## src/rtl/alu_op_sequencer_pkg.sv

```systemverilog
// Shared definitions for the ALU command sequencer: op codes, FSM states,
// ALU function constants and flag bit positions.
package alu_seq_pkg;

    localparam int DATA_W = 32;
    localparam int MUL_W  = 16;

    localparam logic [1:0] OP_SINGLE = 2'b00;
    localparam logic [1:0] OP_REPEAT = 2'b01;
    localparam logic [1:0] OP_MUL    = 2'b10;

    typedef enum logic [1:0] {
        ST_IDLE = 2'd0,
        ST_EXEC = 2'd1,
        ST_DONE = 2'd2
    } state_e;

    // Where the response flags come from once the command has finished.
    typedef enum logic [1:0] {
        FLG_ZERO = 2'd0,
        FLG_ALU  = 2'd1,
        FLG_MUL  = 2'd2
    } flag_src_e;

    localparam logic [4:0] FS_PASS_A32  = 5'h10;
    localparam logic [4:0] FS_ADD32     = 5'h14;
    localparam logic [3:0] FS_SHIFT_MIN = 4'hB;

    localparam int FLAG_Z = 3;
    localparam int FLAG_C = 2;
    localparam int FLAG_N = 1;
    localparam int FLAG_O = 0;

    function automatic logic is_shift_fs(input logic [4:0] fs);
        return fs[3:0] >= FS_SHIFT_MIN;
    endfunction

endpackage

```

## src/rtl/alu_op_sequencer.sv

```systemverilog
// Multi-cycle command sequencer driving an external 32-bit ALU: SINGLE,
// REPEAT (shift/rotate iterations) and 16x16 shift-add MUL.
module alu_op_sequencer
    import alu_seq_pkg::*;
(
    input  logic                clk_i,
    input  logic                rst_i,
    input  logic                cmd_valid_i,
    output logic                cmd_ready_o,
    input  logic [1:0]          cmd_op_i,
    input  logic [4:0]          cmd_funsel_i,
    input  logic [DATA_W-1:0]   cmd_a_i,
    input  logic [DATA_W-1:0]   cmd_b_i,
    input  logic [4:0]          cmd_count_i,
    output logic [DATA_W-1:0]   alu_a_o,
    output logic [DATA_W-1:0]   alu_b_o,
    output logic [4:0]          alu_funsel_o,
    output logic                alu_wf_o,
    input  logic [DATA_W-1:0]   alu_out_i,
    input  logic [3:0]          alu_flags_i,
    output logic                rsp_valid_o,
    input  logic                rsp_ready_i,
    output logic [DATA_W-1:0]   rsp_data_o,
    output logic [3:0]          rsp_flags_o,
    output logic                rsp_err_o,
    output logic                busy_o
);

    state_e              state_q, state_d;
    flag_src_e           fsrc_q, fsrc_d;
    logic [4:0]          cnt_q, cnt_d;
    logic [DATA_W-1:0]   acc_q, acc_d;
    logic [DATA_W-1:0]   m_q, m_d;
    logic [MUL_W-1:0]    q_q, q_d;
    logic [1:0]          op_q, op_d;
    logic [4:0]          fs_q, fs_d;
    logic                err_q, err_d;
    logic                cmd_bad;

    assign cmd_bad = (cmd_op_i == 2'b11) ||
                     ((cmd_op_i == OP_REPEAT) && !is_shift_fs(cmd_funsel_i));

    always_ff @(posedge clk_i) begin
        if (rst_i) begin
            state_q <= ST_IDLE;
            fsrc_q  <= FLG_ZERO;
            cnt_q   <= '0;
            acc_q   <= '0;
            m_q     <= '0;
            q_q     <= '0;
            op_q    <= OP_SINGLE;
            fs_q    <= FS_PASS_A32;
            err_q   <= 1'b0;
        end else begin
            state_q <= state_d;
            fsrc_q  <= fsrc_d;
            cnt_q   <= cnt_d;
            acc_q   <= acc_d;
            m_q     <= m_d;
            q_q     <= q_d;
            op_q    <= op_d;
            fs_q    <= fs_d;
            err_q   <= err_d;
        end
    end

    always_comb begin
        state_d      = state_q;
        fsrc_d       = fsrc_q;
        cnt_d        = cnt_q;
        acc_d        = acc_q;
        m_d          = m_q;
        q_d          = q_q;
        op_d         = op_q;
        fs_d         = fs_q;
        err_d        = err_q;
        cmd_ready_o  = 1'b0;
        rsp_valid_o  = 1'b0;
        alu_a_o      = '0;
        alu_b_o      = '0;
        alu_funsel_o = FS_PASS_A32;
        alu_wf_o     = 1'b0;

        case (state_q)
            ST_IDLE: begin
                cmd_ready_o = 1'b1;
                if (cmd_valid_i) begin
                    op_d    = cmd_op_i;
                    fs_d    = cmd_funsel_i;
                    err_d   = 1'b0;
                    fsrc_d  = FLG_ALU;
                    acc_d   = cmd_a_i;
                    m_d     = cmd_b_i;
                    q_d     = '0;
                    state_d = ST_EXEC;
                    if (cmd_bad) begin
                        // Illegal commands skip the ALU entirely.
                        acc_d   = '0;
                        m_d     = '0;
                        err_d   = 1'b1;
                        fsrc_d  = FLG_ZERO;
                        cnt_d   = '0;
                        state_d = ST_DONE;
                    end else if (cmd_op_i == OP_SINGLE) begin
                        cnt_d = 5'd1;
                    end else if (cmd_op_i == OP_REPEAT) begin
                        m_d   = '0;
                        cnt_d = cmd_count_i;
                        if (cmd_count_i == 5'd0) begin
                            state_d = ST_DONE;
                        end
                    end else begin
                        acc_d  = '0;
                        m_d    = {{(DATA_W-MUL_W){1'b0}}, cmd_a_i[MUL_W-1:0]};
                        q_d    = cmd_b_i[MUL_W-1:0];
                        cnt_d  = 5'd16;
                        fsrc_d = FLG_MUL;
                    end
                end
            end

            ST_EXEC: begin
                cnt_d = cnt_q - 5'd1;
                if (cnt_q == 5'd1) begin
                    state_d = ST_DONE;
                end
                if (op_q == OP_MUL) begin
                    m_d = m_q << 1;
                    q_d = q_q >> 1;
                    if (q_q[0]) begin
                        alu_a_o      = acc_q;
                        alu_b_o      = m_q;
                        alu_funsel_o = FS_ADD32;
                        acc_d        = alu_out_i;
                    end
                end else begin
                    // SINGLE uses m_q as B; REPEAT cleared it to zero.
                    alu_a_o      = acc_q;
                    alu_b_o      = m_q;
                    alu_funsel_o = fs_q;
                    alu_wf_o     = 1'b1;
                    acc_d        = alu_out_i;
                end
            end

            ST_DONE: begin
                rsp_valid_o = 1'b1;
                if (rsp_ready_i) begin
                    state_d = ST_IDLE;
                end
            end

            default: state_d = ST_IDLE;
        endcase
    end

    always_comb begin
        rsp_flags_o = 4'b0000;
        if (state_q == ST_DONE) begin
            case (fsrc_q)
                FLG_ALU: rsp_flags_o = alu_flags_i;
                FLG_MUL: begin
                    rsp_flags_o[FLAG_Z] = (acc_q == '0);
                    rsp_flags_o[FLAG_N] = acc_q[DATA_W-1];
                end
                default: rsp_flags_o = 4'b0000;
            endcase
        end
    end

    assign rsp_data_o = (state_q == ST_DONE) ? acc_q : '0;
    assign rsp_err_o  = (state_q == ST_DONE) && err_q;
    assign busy_o     = (state_q != ST_IDLE);

endmodule

```

## config.mk

```make
export PLATFORM = ihp-sg13g2
export DESIGN_NAME = alu_op_sequencer
export DESIGN_NICKNAME = d
export VERILOG_FILES = /design/src/rtl/alu_op_sequencer_pkg.sv /design/src/rtl/alu_op_sequencer.sv
export SDC_FILE = /design/constraint.sdc
export NUM_CORES = 1
export LEC_CHECK = 0
export BUFFER_PORTS_ARGS = -buffer_cell sg13g2_buf_2
export CAP_MARGIN = 20
export CORE_ASPECT_RATIO = 2
export CORE_UTILIZATION = 52
export DETAILED_ROUTE_END_ITERATION = 16
export PLACE_DENSITY = 0.83
export SLEW_MARGIN = 20
export SYNTH_ARGS = -nofsm -noshare
export SYNTH_HDL_FRONTEND = slang
export SYNTH_SLANG_ARGS = --single-unit
```

## constraint.sdc

```tcl
create_clock -name clk_i -period 1.3 [get_ports clk_i]
set_clock_uncertainty 0.1 [all_clocks]
set_input_delay 0.065 -clock clk_i [delete_from_list [all_inputs] [get_ports clk_i]]
set_output_delay 0.065 -clock clk_i [all_outputs]
set_load 0.01 [all_outputs]
```

==> results of run 1 <==
-- repair_timing --
| action | in CTS | in global routing |
|---|---|---|
| resized for setup | 55 | 129 |
| setup endpoints to repair | 126 | 175 |
| pin swaps | 7 | 29 |
| hold buffers | 118 | 0 |
| hold endpoints to repair | 91 | 0 |
| setup buffers | 18 | 36 |
-- synth_stat cells, types with 2 or more instances --
master	n
sg13g2_nand2b_1	8
sg13g2_nor4_1	11
sg13g2_nand4_1	3
sg13g2_mux2_1	4
sg13g2_nand2_1	24
sg13g2_o21ai_1	53
sg13g2_nand3b_1	3
sg13g2_inv_1	12
sg13g2_nor2_1	44
sg13g2_buf_4	4
sg13g2_nand3_1	10
sg13g2_nor3_1	41
sg13g2_dfrbpq_1	97
sg13g2_a22oi_1	58
sg13g2_and2_1	138
sg13g2_a221oi_1	39
sg13g2_buf_1	27
sg13g2_a21o_1	2
sg13g2_a21oi_1	53
sg13g2_buf_2	39
sg13g2_nor2b_1	18
-- worst register-to-register path, stage by stage, from the launching register on --
cell	delay, ns
sg13g2_dfrbpq_2	0.23
sg13g2_buf_2	0.10
sg13g2_nand3b_1	0.15
sg13g2_a21o_2	0.23
sg13g2_buf_8	0.10
sg13g2_buf_16	0.08
sg13g2_buf_8	0.07
sg13g2_a221oi_1	0.18
sg13g2_nor3_2	0.10
-- power by group through the flow --
stage	Sequential (W)	Combinational [W]	Clock (W)
final	0.00463	0.00222	0.00289
after global routing	0.00464	0.00233	0.00302
after CTS	0.00459	0.00160	0.00285
after detailed placement	0.00462	0.00126	0
after global placement	0.00461	0.00123	0
after floorplan	0.00454	0.000772	0
-- layout make-up --
type / count / share of cell area
Inverter: 13 / 0.00423
Clock inverter: 15 / 0.00453
Timing Repair Buffer: 512 / 0.362
Multi-Input combinational cell: 516 / 0.284
Tie cell: 97 / 0.0391
Sequential cell: 97 / 0.265
Clock buffer: 17 / 0.0416
-- cell families (layout without fill, tap and decap cells) --
kind of cell / Yosys count / in the layout / share of synthesized area
AND/OR/NAND/NOR: 306 / 306 / 0.260
AO/OA/AOI/OAI: 206 / 206 / 0.211
flip-flops: 97 / 97 / 0.456
buffers and inverters: 83 / 557 / 0.0653
multiplexers: 4 / 4 / 0.00696
other: 1 / 97 / 0.000696
-- per-layer routing --
metal,wire length (um),track usage
Metal2,20800,0.420
Metal3,16200,0.203
Metal4,8680,0.0410
Metal5,57,0
-- metrics by stage --
| step | area, um^2 | utilization | setup WS [ns] | cells | setup TNS [ns] |
|---|---|---|---|---|---|
| after floorplan | 11100 | - | 0.214 | 793 | 0 |
| after global placement | 13600 | 0.694 | 0.0154 | 1069 | 0 |
| after detailed placement | 13600 | 0.694 | -0.0587 | 1069 | -0.401 |
| after CTS | 16800 | 0.856 | -0.0532 | 1235 | -1.02 |
| after global routing | 18000 | 0.918 | -0.238 | 1267 | -20.03 |
| final | 18000 | 0.918 | -0.176 | 1267 | -9.49 |
-- sequential cells by signal (all words and copies together), names as in the netlist --
name / flops
state_q: 2
m_q: 32
acc_q: 32
op_q: 2
fsrc_q: 2
cnt_q: 5
fs_q: 5
q_q: 16
err_q: 1
-- path summary, 6_finish.rpt --
kind	start	end	slack, ns	cells past startpoint
hold / removal	cmd_a_i[1]	acc_q[1]	0.03	4
hold reg to reg	err_q	err_q	0.20	2
setup reg to reg	state_q[0]	m_q[22]	-0.18	8
setup / recovery	state_q[0]	m_q[22]	-0.18	8
==> flow_results.org, run 1 <==
** Run status
- Run status :: finished with violations
- Failing checks :: fanout limit, setup timing

** Critical path
- Largest fanout of any net on the critical path :: 5
- Type of the worst setup path :: reg2reg
- At the worst endpoint, the arrival time is 1.54 ns.
- Ordered cell list for the critical path :: buf_2 > nand3b_1 > a21o_2 > buf_8 > buf_16 > buf_8 > a221oi_1 > nor3_2
- Largest incremental delay on the critical path :: 0.23 ns
- The cell that appears most often on the critical path is sg13g2_buf_8.
- Critical path's top delay family :: compound AO/OA/AOI/OAI gates
- Data required time at the worst endpoint :: 1.37 ns
- Buf+Inv Stages, Crit Path :: 4
- The worst setup path is captured at a flip-flop.
- Cell with the largest stage delay on the worst path :: sg13g2_dfrbpq_2
- The worst setup path is launched from a flip-flop.

** Yosys
- For this run, the number of Yosys warnings is 1.
- By area the synthesized netlist is led by sg13g2_dfrbpq_1 46%, sg13g2_and2_1 12%, sg13g2_a22oi_1 6.0%.
- Of the post-synthesis cell area, the dominant cell type holds 0.456.
- Of the synthesized area, sequential elements account for 0.456.
- In this run, synthesis produced a sequential element count of 97.
- Most instantiated flip-flop cell in the synthesis netlist :: sg13g2_dfrbpq_1
- Averaged over all synthesized cells, the footprint is 15.0 um^2.
- Synthesis handed over a netlist of 697 instances.
- The biggest area contributor in the post-synthesis netlist is sg13g2_dfrbpq_1.
- Cell Area, Synth :: 0.0104 mm^2
- Synthesis instantiated 30 different standard cells from the library.

** Layout
- Number of fill cells :: 474
- Compared with the post-synthesis result, the final layout area differs by 72.8%.
- Top library cells by usage in the layout, fill and taps aside :: 254 x sg13g2_buf_2, 133 x sg13g2_and2_1, 118 x sg13g2_dlygate4sd3_1
- In the final layout, the share of cells above drive strength 1 is 0.299.
- Combined flip-flop and latch cell area :: 0.00478 mm^2
- Area used by multi-input combinational logic :: 0.00511 mm^2
- Leading cell type in the layout, fill and taps excluded :: sg13g2_buf_2
- The repair_antennas step left the layout with diodes totalling 0.
- The net count of the finished layout is 1,370.

** CTS
- Count of H-tree levels built during CTS :: 4
- Register clock-pin slew on the reported worst setup and hold paths :: 0.03 ns
- Longest Clk Path Bufs :: 2
- The later pin in the worst-skew pair is clocked with a latency of 0.30 ns.
- For this design, the sink count on the clock tree is 97.
- CTS buffer count :: 17
- The tree is rooted in a sg13g2_buf_8.
- TritonCTS built the clock tree.

** Routing
- The count of nets left with antenna violations once routing finished came out at 0.
- Number of iterations in the first detailed-routing pass :: 5
- Vias per std cell :: 7.00
- DR DRC count :: 0
- After the first detailed-routing iteration, the DRC count stood at 1,168.
- Wire length per cell after detailed routing :: 36.1 um
- The routed layout has 8,875 vias.
- Final wirelength :: 45.8 mm

** Power
- The completed layout was analyzed and its total power is 0.00973 W.
- Of the total power, the clock network draws 0.297.
- Of the total power, registers draw 0.475.
- PD cells :: 541 mW/mm^2
- Internal power contribution :: 0.00746 W
- The analysis attributes to net switching a power of 0.00227 W.
- The share of total power dissipated in combinational logic is 0.228.
- Of the total power, the share spent switching nets is 0.234.
- The analysis attributes to cell leakage a power of 328 nW.
- IR analysis of the VDD net gives a maximum drop of 0.00688 V.

** Timing
- Number of max-fanout violations in the final report :: 1
- The final hold violation count is 0.
- Worst slew margin relative to its limit :: 0.871
- Final clock period utilization by the worst path :: 1.14
- Upper clock frequency limit :: 678 MHz
- The tightest hold path in the finished design has a slack of 0.0335 ns.
- Minimum clock period after layout :: 1.48 ns
- Transition at the pin with the smallest max-transition slack :: 0.324 ns
- Max Transition Viols Final :: 0
- Setup repair after global routing could not meet its margin everywhere.
- Final count of negative-setup-slack endpoints :: 157
- Minimum setup slack in the final design :: -0.176 ns

** Run
- Max-cap violations :: 0

** Die
- Num tapcells :: 0
- The core region is 0.0196 mm^2.
- During I/O placement, the number of pins put on the boundary was 226.
- Starting density of the core :: 0.531
- Placement row count :: 52
- Total die area :: 0.0318 mm^2
- From left edge to right edge, the die measures 135 um.
- Vertical die dimension :: 235 um

** Global routing
- The number of antenna violations at the first check in global routing was 0.
- Residual overflow from global routing :: 0
- Wire length of the first global-routing pass :: 55.6 mm
- Entering global routing, the biggest net connects 17 pins.
- The via count of the first global-routing pass is 7,470.
- Total global-route track usage :: 0.159

** Placed design
- Post-DP HPWL :: 23.5 mm
- The congestion estimate from routability-driven global placement came to 0.560.
- Count of port buffers added during placement :: 225

** Worst hold path
- The tightest min-delay check is of the in2reg type.
No activity file was read; power rests on OpenSTA's default activity.
==> run 2, diff against run 1 <==
Settings changed: ABC_AREA set to 1, CORE_UTILIZATION 52 to 53.
==> run 2 against run 1 <==
Worst hold slack better by 0.052 ns. Sequential cell count stayed put. Design area is 1.9% higher. Critical path type is now reg2out. Wire length is 3.7% higher. Cell count is 8.4% higher. The flow still finishes with violations (fanout limit, setup timing). Largest cell class unchanged. Sequential power is 11% higher. Synthesized area is 5.6% higher. Total power is 25% higher. Register-to-register slack better by 0.08 ns. Synthesized cell count is 17% higher.
==> flow_results.org, run 2 <==
** Worst hold path
- Worst Hold Launch :: cmd_op_i[1] (was cmd_a_i[1])
- Classification of the worst-slack hold path :: in2reg (unchanged)
- Number of cells on the worst hold path :: 5 (was 4)
- Endpoint of the worst hold-timing path :: cnt_q[1] (was acc_q[1])

** Layout
- Area grow syn2layout :: 66.7% (was 72.8%)
- Top library cells by usage in the layout, fill and taps aside :: 264 x sg13g2_buf_2, 147 x sg13g2_a21oi_1, 109 x sg13g2_dlygate4sd3_1 (was 254 x sg13g2_buf_2, 133 x sg13g2_and2_1, 118 x sg13g2_dlygate4sd3_1)
- The storage element area was 0.00476 mm^2 (was 0.00478 mm^2).
- Layout net count :: 1,477 (was 1,370)
- Area used by multi-input combinational logic :: 0.00548 mm^2 (was 0.00511 mm^2)
- Largest registers :: acc_q (32), m_q (32), q_q (16) (unchanged)
- The total inserted antenna cells came to 0 (unchanged).
- Proportion of layout cells with a drive suffix above 1 :: 0.341 (was 0.299)
- Number of fill cells :: 489 (was 474)
- The most common library cell in the layout ignoring fill and taps is sg13g2_buf_2 (unchanged).
- The area of all placed cells without fillers came to 0.0184 mm^2 (was 0.0180 mm^2).

** Critical path
- The class of the most critical setup path is reg2out (was reg2reg).
- Buf+Inv Stages, Crit Path :: 2 (was 4)
- The nature of the critical path startpoint is a flip-flop (unchanged).
- Critical path's top delay family :: simple AND/OR/NAND/NOR gates (was compound AO/OA/AOI/OAI gates)
- Register-to-register setup slack :: -0.10 ns (was -0.18 ns)
- The data required time at the worst endpoint is 1.13 ns (was 1.37 ns).
- Ordered cell list for the critical path :: buf_2 > nor2_2 > nand3_1 > nor2_1 > nor2b_2 > nand2_1 > nand2_1 > buf_2 (was buf_2 > nand3b_1 > a21o_2 > buf_8 > buf_16 > buf_8 > a221oi_1 > nor3_2)
- The capturing element type of the critical path was an output pin (was flip-flop).
- The maximum single-stage delay on the critical path came to 0.20 ns (was 0.23 ns).
- Startpoint of the most critical register-to-register path :: state_q[0] (unchanged)
- Largest fanout of any net on the critical path :: 4 (was 5)
- Cell with the largest stage delay on the worst path :: sg13g2_dfrbpq_2 (unchanged)
- Endpoint of the worst register-to-register path :: acc_q[29] (was m_q[22])
- The worst path arrival time is 1.40 ns (was 1.54 ns).
- R2R depth :: 11 (was 8)

** Yosys
- Ranking of synthesized cells by area :: sg13g2_dfrbpq_1 43%, sg13g2_a21oi_1 13%, sg13g2_o21ai_1 8.3% (was sg13g2_dfrbpq_1 46%, sg13g2_and2_1 12%, sg13g2_a22oi_1 6.0%)
- Post-synthesis register bit count :: 97 (unchanged)
- Warnings from Yosys :: 1 (unchanged)
- The sequential cell area fraction in the yosys report is 0.432 (was 0.456).
- The synthesized area per cell was 13.5 um^2 (was 15.0 um^2).
- Commonest cells in the synthesized netlist: 162 x sg13g2_a21oi_1, 101 x sg13g2_o21ai_1, 99 x sg13g2_nor2_1 (was 138 x sg13g2_and2_1, 97 x sg13g2_dfrbpq_1, 58 x sg13g2_a22oi_1).
- Top cell type's share of synthesized area :: 0.432 (was 0.456)
- The main combinational cell family by area after synthesis was compound AO/OA/AOI/OAI gates (was simple AND/OR/NAND/NOR gates).
- The most frequently used cell type in the post-synthesis netlist is sg13g2_a21oi_1 (was sg13g2_and2_1).
- The area share of and/or/nand/nor cells after synthesis is 0.222 (was 0.260).
- The area fraction in compound gates after synthesis is 0.236 (was 0.211).
- Post-Syn Instances :: 816 (was 697)
- The cell accounting for the most synthesized area is sg13g2_dfrbpq_1 (unchanged).
- Proportion of synthesized area in mux cells :: 0 (was 0.00696)
- The number of distinct library cell variants in the gate-level netlist after synthesis came to 27 (was 30).
- Cell Area, Synth :: 0.0110 mm^2 (was 0.0104 mm^2)
- The dominant synthesized flop cell is sg13g2_dfrbpq_1 (unchanged).
- Xor/xnor cell area share of the yosys netlist :: 0.00132 (was 0)

** Die
- Vertical die dimension :: 239 um (was 235 um)
- IO Pins :: 226 (unchanged)
- The number of well-tap cells placed was 0 (unchanged).
- The die footprint is 0.0327 mm^2 (was 0.0318 mm^2).
- The initial core utilization is 0.543 (was 0.531).
- Placement row count :: 53 (was 52)
- Core Box Area :: 0.0203 mm^2 (was 0.0196 mm^2)
- Width of the die :: 137 um (was 135 um)

** CTS
- CTS buffer count :: 17 (unchanged)
- The TritonCTS clock tree was built (unchanged).
- The number of H-tree branching levels is 4 (unchanged).
- Cell at the root of the clock tree :: sg13g2_buf_8 (unchanged)
- Longest Clk Path Bufs :: 2 (unchanged)
- Register clock-pin slew on the reported worst setup and hold paths :: 0.03 ns (about the same)
- The later-pin clock latency in the skew report was 0.30 ns (about the same).
- CTS Sinks :: 97 (unchanged)

** Routing
- The routed length per instance came to 34.5 um (was 36.1 um).
- The number of detailed-route iterations in the first pass was 5 (unchanged).
- Initial DRC count :: 1,318 (was 1,168)
- Vias per std cell :: 6.80 (was 7.00)
- The count of antenna-violating nets left after detailed routing is 0 (unchanged).
- Number of vias in the routed layout :: 9,343 (was 8,875)
- Final wirelength :: 47.5 mm (was 45.8 mm)
- The number of design rule violations left after detail routing was 0 (unchanged).

** Timing
- The shortest period the worst path allows came to 1.56 ns (was 1.48 ns).
- Final count of negative-setup-slack endpoints :: 133 (was 157)
- Final clock period utilization by the worst path :: 1.20 (was 1.14)
- The max-slew headroom at the worst pin was 0.864 (was 0.871).
- The number of pins with negative max-slew slack in the final report was 0 (unchanged).
- Worst slack on hold paths :: 0.0850 ns (was 0.0335 ns)
- Final Hold Violating Endpoints :: 0 (unchanged)
- RSZ-0062 raised after global routing :: yes (unchanged)
- Number of max-fanout violations in the final report :: 1 (unchanged)
- The worst setup slack after layout is -0.264 ns (was -0.176 ns).
- The maximum clock frequency came to 640 MHz (was 678 MHz).
- Transition at the pin with the smallest max-transition slack :: 0.341 ns (was 0.324 ns)

** Power
- Static power due to leakage :: 345 nW (was 328 nW)
- The power after layout is 0.0122 W (was 0.00973 W).
- Maximum vdd ir drop :: 0.0135 V (was 0.00688 V)
- PD cells :: 665 mW/mm^2 (was 541 mW/mm^2)

** Placed design
- The post-detailed-placement cell area was 0.0141 mm^2 (was 0.0136 mm^2).
- The global placer's final weighted congestion came to 0.587 (was 0.560).
- The number of input and output port buffers inserted was 225 (unchanged).
- The detailed placement HPWL came to 25.4 mm (was 23.5 mm).

** Global routing
- The via count of the first global-routing pass is 7,881 (was 7,470).
- Total global-route track usage :: 0.160 (was 0.159)
- The remaining global-route overflow is 0 (unchanged).
- Initial antenna violation count :: 0 (unchanged)
- The maximum number of pins on one net before global-route repair is 17 (unchanged).
- The global-route wire length before repair was 58.6 mm (was 55.6 mm).

** Run
- The max-cap violation count came to 0 (unchanged).

** Run status
- Failing checks :: fanout limit, setup timing (unchanged)
- Run status: finished with violations (unchanged).
run 2: cell types whose count changed in the layout (fill, tap and decap cells not counted), sizes merged, moves of 9 or more:
| cell | before | now |
|---|---|---|
| nor4 | 11 | 0 |
| nand2 | 24 | 50 |
| o21ai | 53 | 101 |
| nor2b | 18 | 27 |
| a221oi | 39 | 0 |
| nor3 | 41 | 16 |
| dlygate4sd3 | 118 | 109 |
| nand3 | 10 | 68 |
| and2 | 138 | 1 |
| a22oi | 58 | 18 |
| inv | 28 | 89 |
| nor2 | 44 | 106 |
| a21oi | 54 | 163 |
run 2: power by group:
| part | internal (W) | switching, W |
|---|---|---|
| registers | 0.00481 | 0.000305 |
| clock network | 0.00188 | 0.00106 |
| logic | 0.00187 | 0.00228 |
run 2: cells by family (layout without fill, tap and decap cells):
family | Yosys count | count (layout)
other cells | 1 | 97
flops | 97 | 97
buf+inv | 141 | 603
compound gates | 282 | 282
simple gates | 294 | 294
xor+xnor | 1 | 1
run 2: what timing repair did:
action / CTS / global route
cloned: 0 / 0
setup endpoints to repair: 113 / 152
pin swaps: 6 / 19
setup buffers: 22 / 24
hold buffers: 109 / 0
resized for setup: 69 / 167
hold endpoints to repair: 92 / 0
run 2: worst reg2reg max path, delay by kind of cell (launching register included):
| kind | cells | stage delay (ns) |
|---|---|---|
| AOI/OAI and AO/OA | 2 | 0.25 |
| and+or+nand+nor | 3 | 0.24 |
| buffers and inverters | 6 | 0.46 |
| DFF | 1 | 0.20 |
run 2: cell type report:
class                   instances  share of cell area
clock inverters                15             0.00445
clock buffers                  17              0.0408
tie cells                      97              0.0384
multi-input cells             577               0.298
flip-flops and latches         97               0.259
repair buffers                497               0.334
inverters                      74              0.0246
run 2: through the flow:
step / setup WS [ns] / utilization / std cells / setup TNS [ns]
2_1_floorplan: 0.225 / - / 912 / 0
3_3_place_gp: 0.0478 / 0.696 / 1199 / 0
3_5_place_dp: -0.185 / 0.697 / 1201 / -6.21
4_1_cts: -0.0539 / 0.855 / 1361 / -2.42
5_1_grt: -0.292 / 0.904 / 1374 / -17.26
6_report: -0.264 / 0.904 / 1374 / -8.14
run 2: how the worst max path moves through the flow:
stage	start	to	slack (ns)	depth (start not counted)
floorplan	state_q[0]	m_q[12]	0.23	8
CTS	op_q[0]	alu_a_o[15]	-0.05	9
global route	state_q[0]	rsp_flags_o[3]	-0.29	8
global placement	state_q[0]	m_q[14]	0.05	8
detailed placement	op_q[0]	alu_a_o[7]	-0.19	9
finish	state_q[0]	rsp_flags_o[3]	-0.26	8
run 2: routing by layer:
metal   wire (um)  track usage  vias up
Metal4       8470       0.0236       39
Metal1          -            -     3846
Metal2      21900        0.446     4368
Metal5        109            0        -
Metal3      17000        0.204     1090
==> run 3, diff against run 2 <==
Settings changed: CAP_MARGIN 20 to 0, CORE_UTILIZATION 53 to 57, PLACE_DENSITY 0.83 to 0.89.
Clock period 1.3 ns to 2 ns, I/O delays scaled along.
==> run 3 against run 2 <==
Critical endpoint is now acc_q[29]. Cell count fell by 4.0%. The flow finishes with violations (fanout limit). Via count fell by 11%. Clock power decreased by 37%. Sequential power decreased by 35%. Critical path depth grew 2.
==> flow_results.org, run 3 (synthesis gave the netlist of run 2 again) <==
** Run status
- Run status: finished with violations (unchanged).
- Failing checks: fanout limit (was fanout limit, setup timing).

** Layout
- Layout net count :: 1,422 (was 1,477)
- Combined flip-flop and latch cell area :: 0.00475 mm^2 (was 0.00476 mm^2)
- Final Instance Count excl. Fillers :: 1,319 (was 1,374)
- Top library cells by usage in the layout, fill and taps aside: 234 x sg13g2_buf_2, 162 x sg13g2_a21oi_1, 115 x sg13g2_dlygate4sd3_1 (was 264 x sg13g2_buf_2, 147 x sg13g2_a21oi_1, 109 x sg13g2_dlygate4sd3_1).
- Antenna diode instance count :: 0 (unchanged)
- The count of fill cells added during filler insertion was 605 (was 489).
- The most common library cell in the layout ignoring fill and taps is sg13g2_buf_2 (unchanged).
- Utilization after layout :: 0.873 (was 0.904)
- The share of cells above drive strength 1 was 0.206 (was 0.341).
- Largest registers: acc_q (32), m_q (32), q_q (16) (unchanged).
- Area grow syn2layout :: 49.7% (was 66.7%)
- The area of the multi-input gates was 0.00506 mm^2 (was 0.00548 mm^2).

** Die
- Total die area :: 0.0309 mm^2 (was 0.0327 mm^2)
- The width of the chip is 133 um (was 137 um).
- The number of well-tap cells placed is 0 (unchanged).
- The floorplan row count is 51 (was 53).
- Vertical die dimension :: 232 um (was 239 um)
- Core Box Area :: 0.0189 mm^2 (was 0.0203 mm^2)
- Starting density of the core :: 0.583 (was 0.543)
- The number of ports placed on the die boundary came to 226 (unchanged).

** Global routing
- Maximum number of pins on one net before global-route repair :: 17 (unchanged)
- Initial antenna violation count :: 0 (unchanged)
- Via count of the first global-routing pass :: 7,616 (was 7,881)
- The remaining global-route overflow was 0 (unchanged).
- Wire length of the first global-routing pass :: 56.5 mm (was 58.6 mm)
- Total global-route track usage :: 0.167 (was 0.160)

** Critical path
- Worst path arrival time :: 2.02 ns (was 1.40 ns)
- Crit. End Element :: flip-flop (was output pin)
- Data required time at the worst endpoint :: 2.08 ns (was 1.13 ns)
- The nature of the critical path startpoint is an input pin (was flip-flop).
- Type of the worst setup path :: in2reg (was reg2out)
- Largest fanout of any net on the critical path :: 7 (was 4)

** Timing
- The worst setup slack after layout is 0.0573 ns (was -0.264 ns).
- Worst slew margin relative to its limit :: 0.838 (was 0.864)
- Upper clock frequency limit :: 515 MHz
- The max-fanout violation count came to 1 (unchanged).
- Final count of negative-setup-slack endpoints :: 0 (was 133)
- The final hold violation count is 0 (unchanged).
- Max Transition Viols Final :: 0 (unchanged)
- The tightest hold margin is 0.0257 ns (was 0.0850 ns).
- In the finished design, the share of the clock period the worst path needs comes to 0.971.
- The slew of the pin with the lowest slew margin came to 0.407 ns (was 0.341 ns).
- The worst path needs 1.94 ns of the cycle, external delays included.
- RSZ-0062 raised after global routing: no (was yes).
- The final sum of negative setup slack was 0 ns (was -8.14 ns).

** Power
- The static leakage was 308 nW (was 345 nW).
- The worst voltage drop across the vdd grid came to 0.00641 V (was 0.0135 V).
- The power per cell area is 432 mW/mm^2 (was 665 mW/mm^2).

** CTS
- Register clock-pin slew on the reported worst setup and hold paths :: 0.03 ns (about the same)
- Count of H-tree levels built during CTS :: 4 (unchanged)
- The clock net sink count came to 97 (unchanged).
- The TritonCTS clock tree was built (unchanged).
- The number of buffers created by CTS came to 17 (unchanged).
- Cell at the root of the clock tree :: sg13g2_buf_8 (unchanged)
- The clock tree buffer depth is 2 (unchanged).
- The later-pin clock latency in the skew report is 0.30 ns (about the same).

** Run
- The max-cap violation count was 0 (unchanged).

** Routing
- Initial DRC count :: 956 (was 1,318)
- The total wire length after detailed routing was 38.0 mm (was 47.5 mm).
- Vias per std cell :: 6.27 (was 6.80)
- Uppermost routed layer :: Metal5 (unchanged)
- The number of design rule violations left after detail routing came to 0 (unchanged).
- Sum of Metal4 wire segment lengths after detailed routing :: 4.99 mm (was 8.47 mm)
- The routed length per instance was 28.8 um (was 34.5 um).
- Number of vias in the routed layout :: 8,273 (was 9,343)
- Number of iterations in the first detailed-routing pass :: 7 (was 5)
- Antenna-violating nets left :: 0 (unchanged)
- The wire length on Metal2 was 18.7 mm (was 21.9 mm).
- Routed wl Metal3 :: 14.3 mm (was 17.0 mm)

** Placed design
- Minimum setup slack after placement :: 0.456 ns (was -0.185 ns)
- The detailed placement HPWL came to 24.6 mm (was 25.4 mm).
- The global placer's final weighted congestion came to 0.555 (was 0.587).
- Post-placement cell count :: 1,170 (was 1,201)
- Count of port buffers added during placement :: 225 (unchanged)

** Worst hold path
- Classification of the worst-slack hold path :: in2reg (unchanged)
-- run 3: cell count changes in the layout (fill, tap and decap cells not counted), moves of 19 or more --
cell | before | now
sg13g2_nor2_1 | 34 | 99
sg13g2_nor2_2 | 72 | 7
sg13g2_buf_2 | 264 | 234
sg13g2_buf_8 | 31 | 2
sg13g2_buf_1 | 71 | 90
sg13g2_nor2b_1 | 8 | 27
sg13g2_nor2b_2 | 19 | 0
-- run 3: area by class of cell --
| class | instances | share of cell area |
|---|---|---|
| clock buffers | 17 | 0.0455 |
| inverters | 74 | 0.0260 |
| repair buffers | 442 | 0.286 |
| clock inverters | 15 | 0.00495 |
| multi-input cells | 577 | 0.307 |
| flip-flops and latches | 97 | 0.288 |
| tie cells | 97 | 0.0427 |
-- run 3: path summary, 6_finish.rpt --
kind | end | depth (start not counted) | slack (ns) | startpoint
setup / recovery | acc_q[29] | 10 | 0.06 | cmd_funsel_i[3]
hold reg to reg | q_q[15] | 2 | 0.21 | q_q[15]
setup reg to reg | acc_q[13] | 9 | 0.13 | op_q[0]
hold / removal | m_q[4] | 5 | 0.03 | cmd_a_i[4]
-- run 3: stage by stage --
stage | total power (W) | instance area (um^2)
2_1_floorplan | 0.00439 | 11700
3_5_place_dp | 0.00484 | 13700
5_1_grt | 0.00739 | 16500
3_3_place_gp | 0.00479 | 13700
6_report | 0.00712 | 16500
4_1_cts | 0.00694 | 16500
-- run 3: where the power goes --
group,internal [W],switching [W]
combinational,0.000807,0.00115
sequential,0.00313,0.000180
clock,0.00122,0.000636
-- run 3: what timing repair did --
action	in CTS	in global routing
setup buffers	0	2
endpoints found under the setup margin	0	28
hold buffers	115	0
hold endpoints to repair	91	0
gates resized for setup	0	5
-- run 3: routing by layer --
metal   vias to the layer above  GRT usage
Metal1                     3739          -
Metal2                     3781      0.458
Metal3                      738      0.214
Metal4                       15     0.0233
Metal5                        -          0
-- run 3: worst max-delay path: stages --
cell                  delay [ns]
sg13g2_dlygate4sd3_1        0.36
sg13g2_buf_2                0.09
sg13g2_nor2b_1              0.11
sg13g2_nand2_1              0.16
sg13g2_nand2_1              0.19
sg13g2_buf_2                0.17
sg13g2_buf_1                0.18
sg13g2_nand3_1              0.15
sg13g2_a21oi_1              0.12
sg13g2_dlygate4sd3_1        0.39
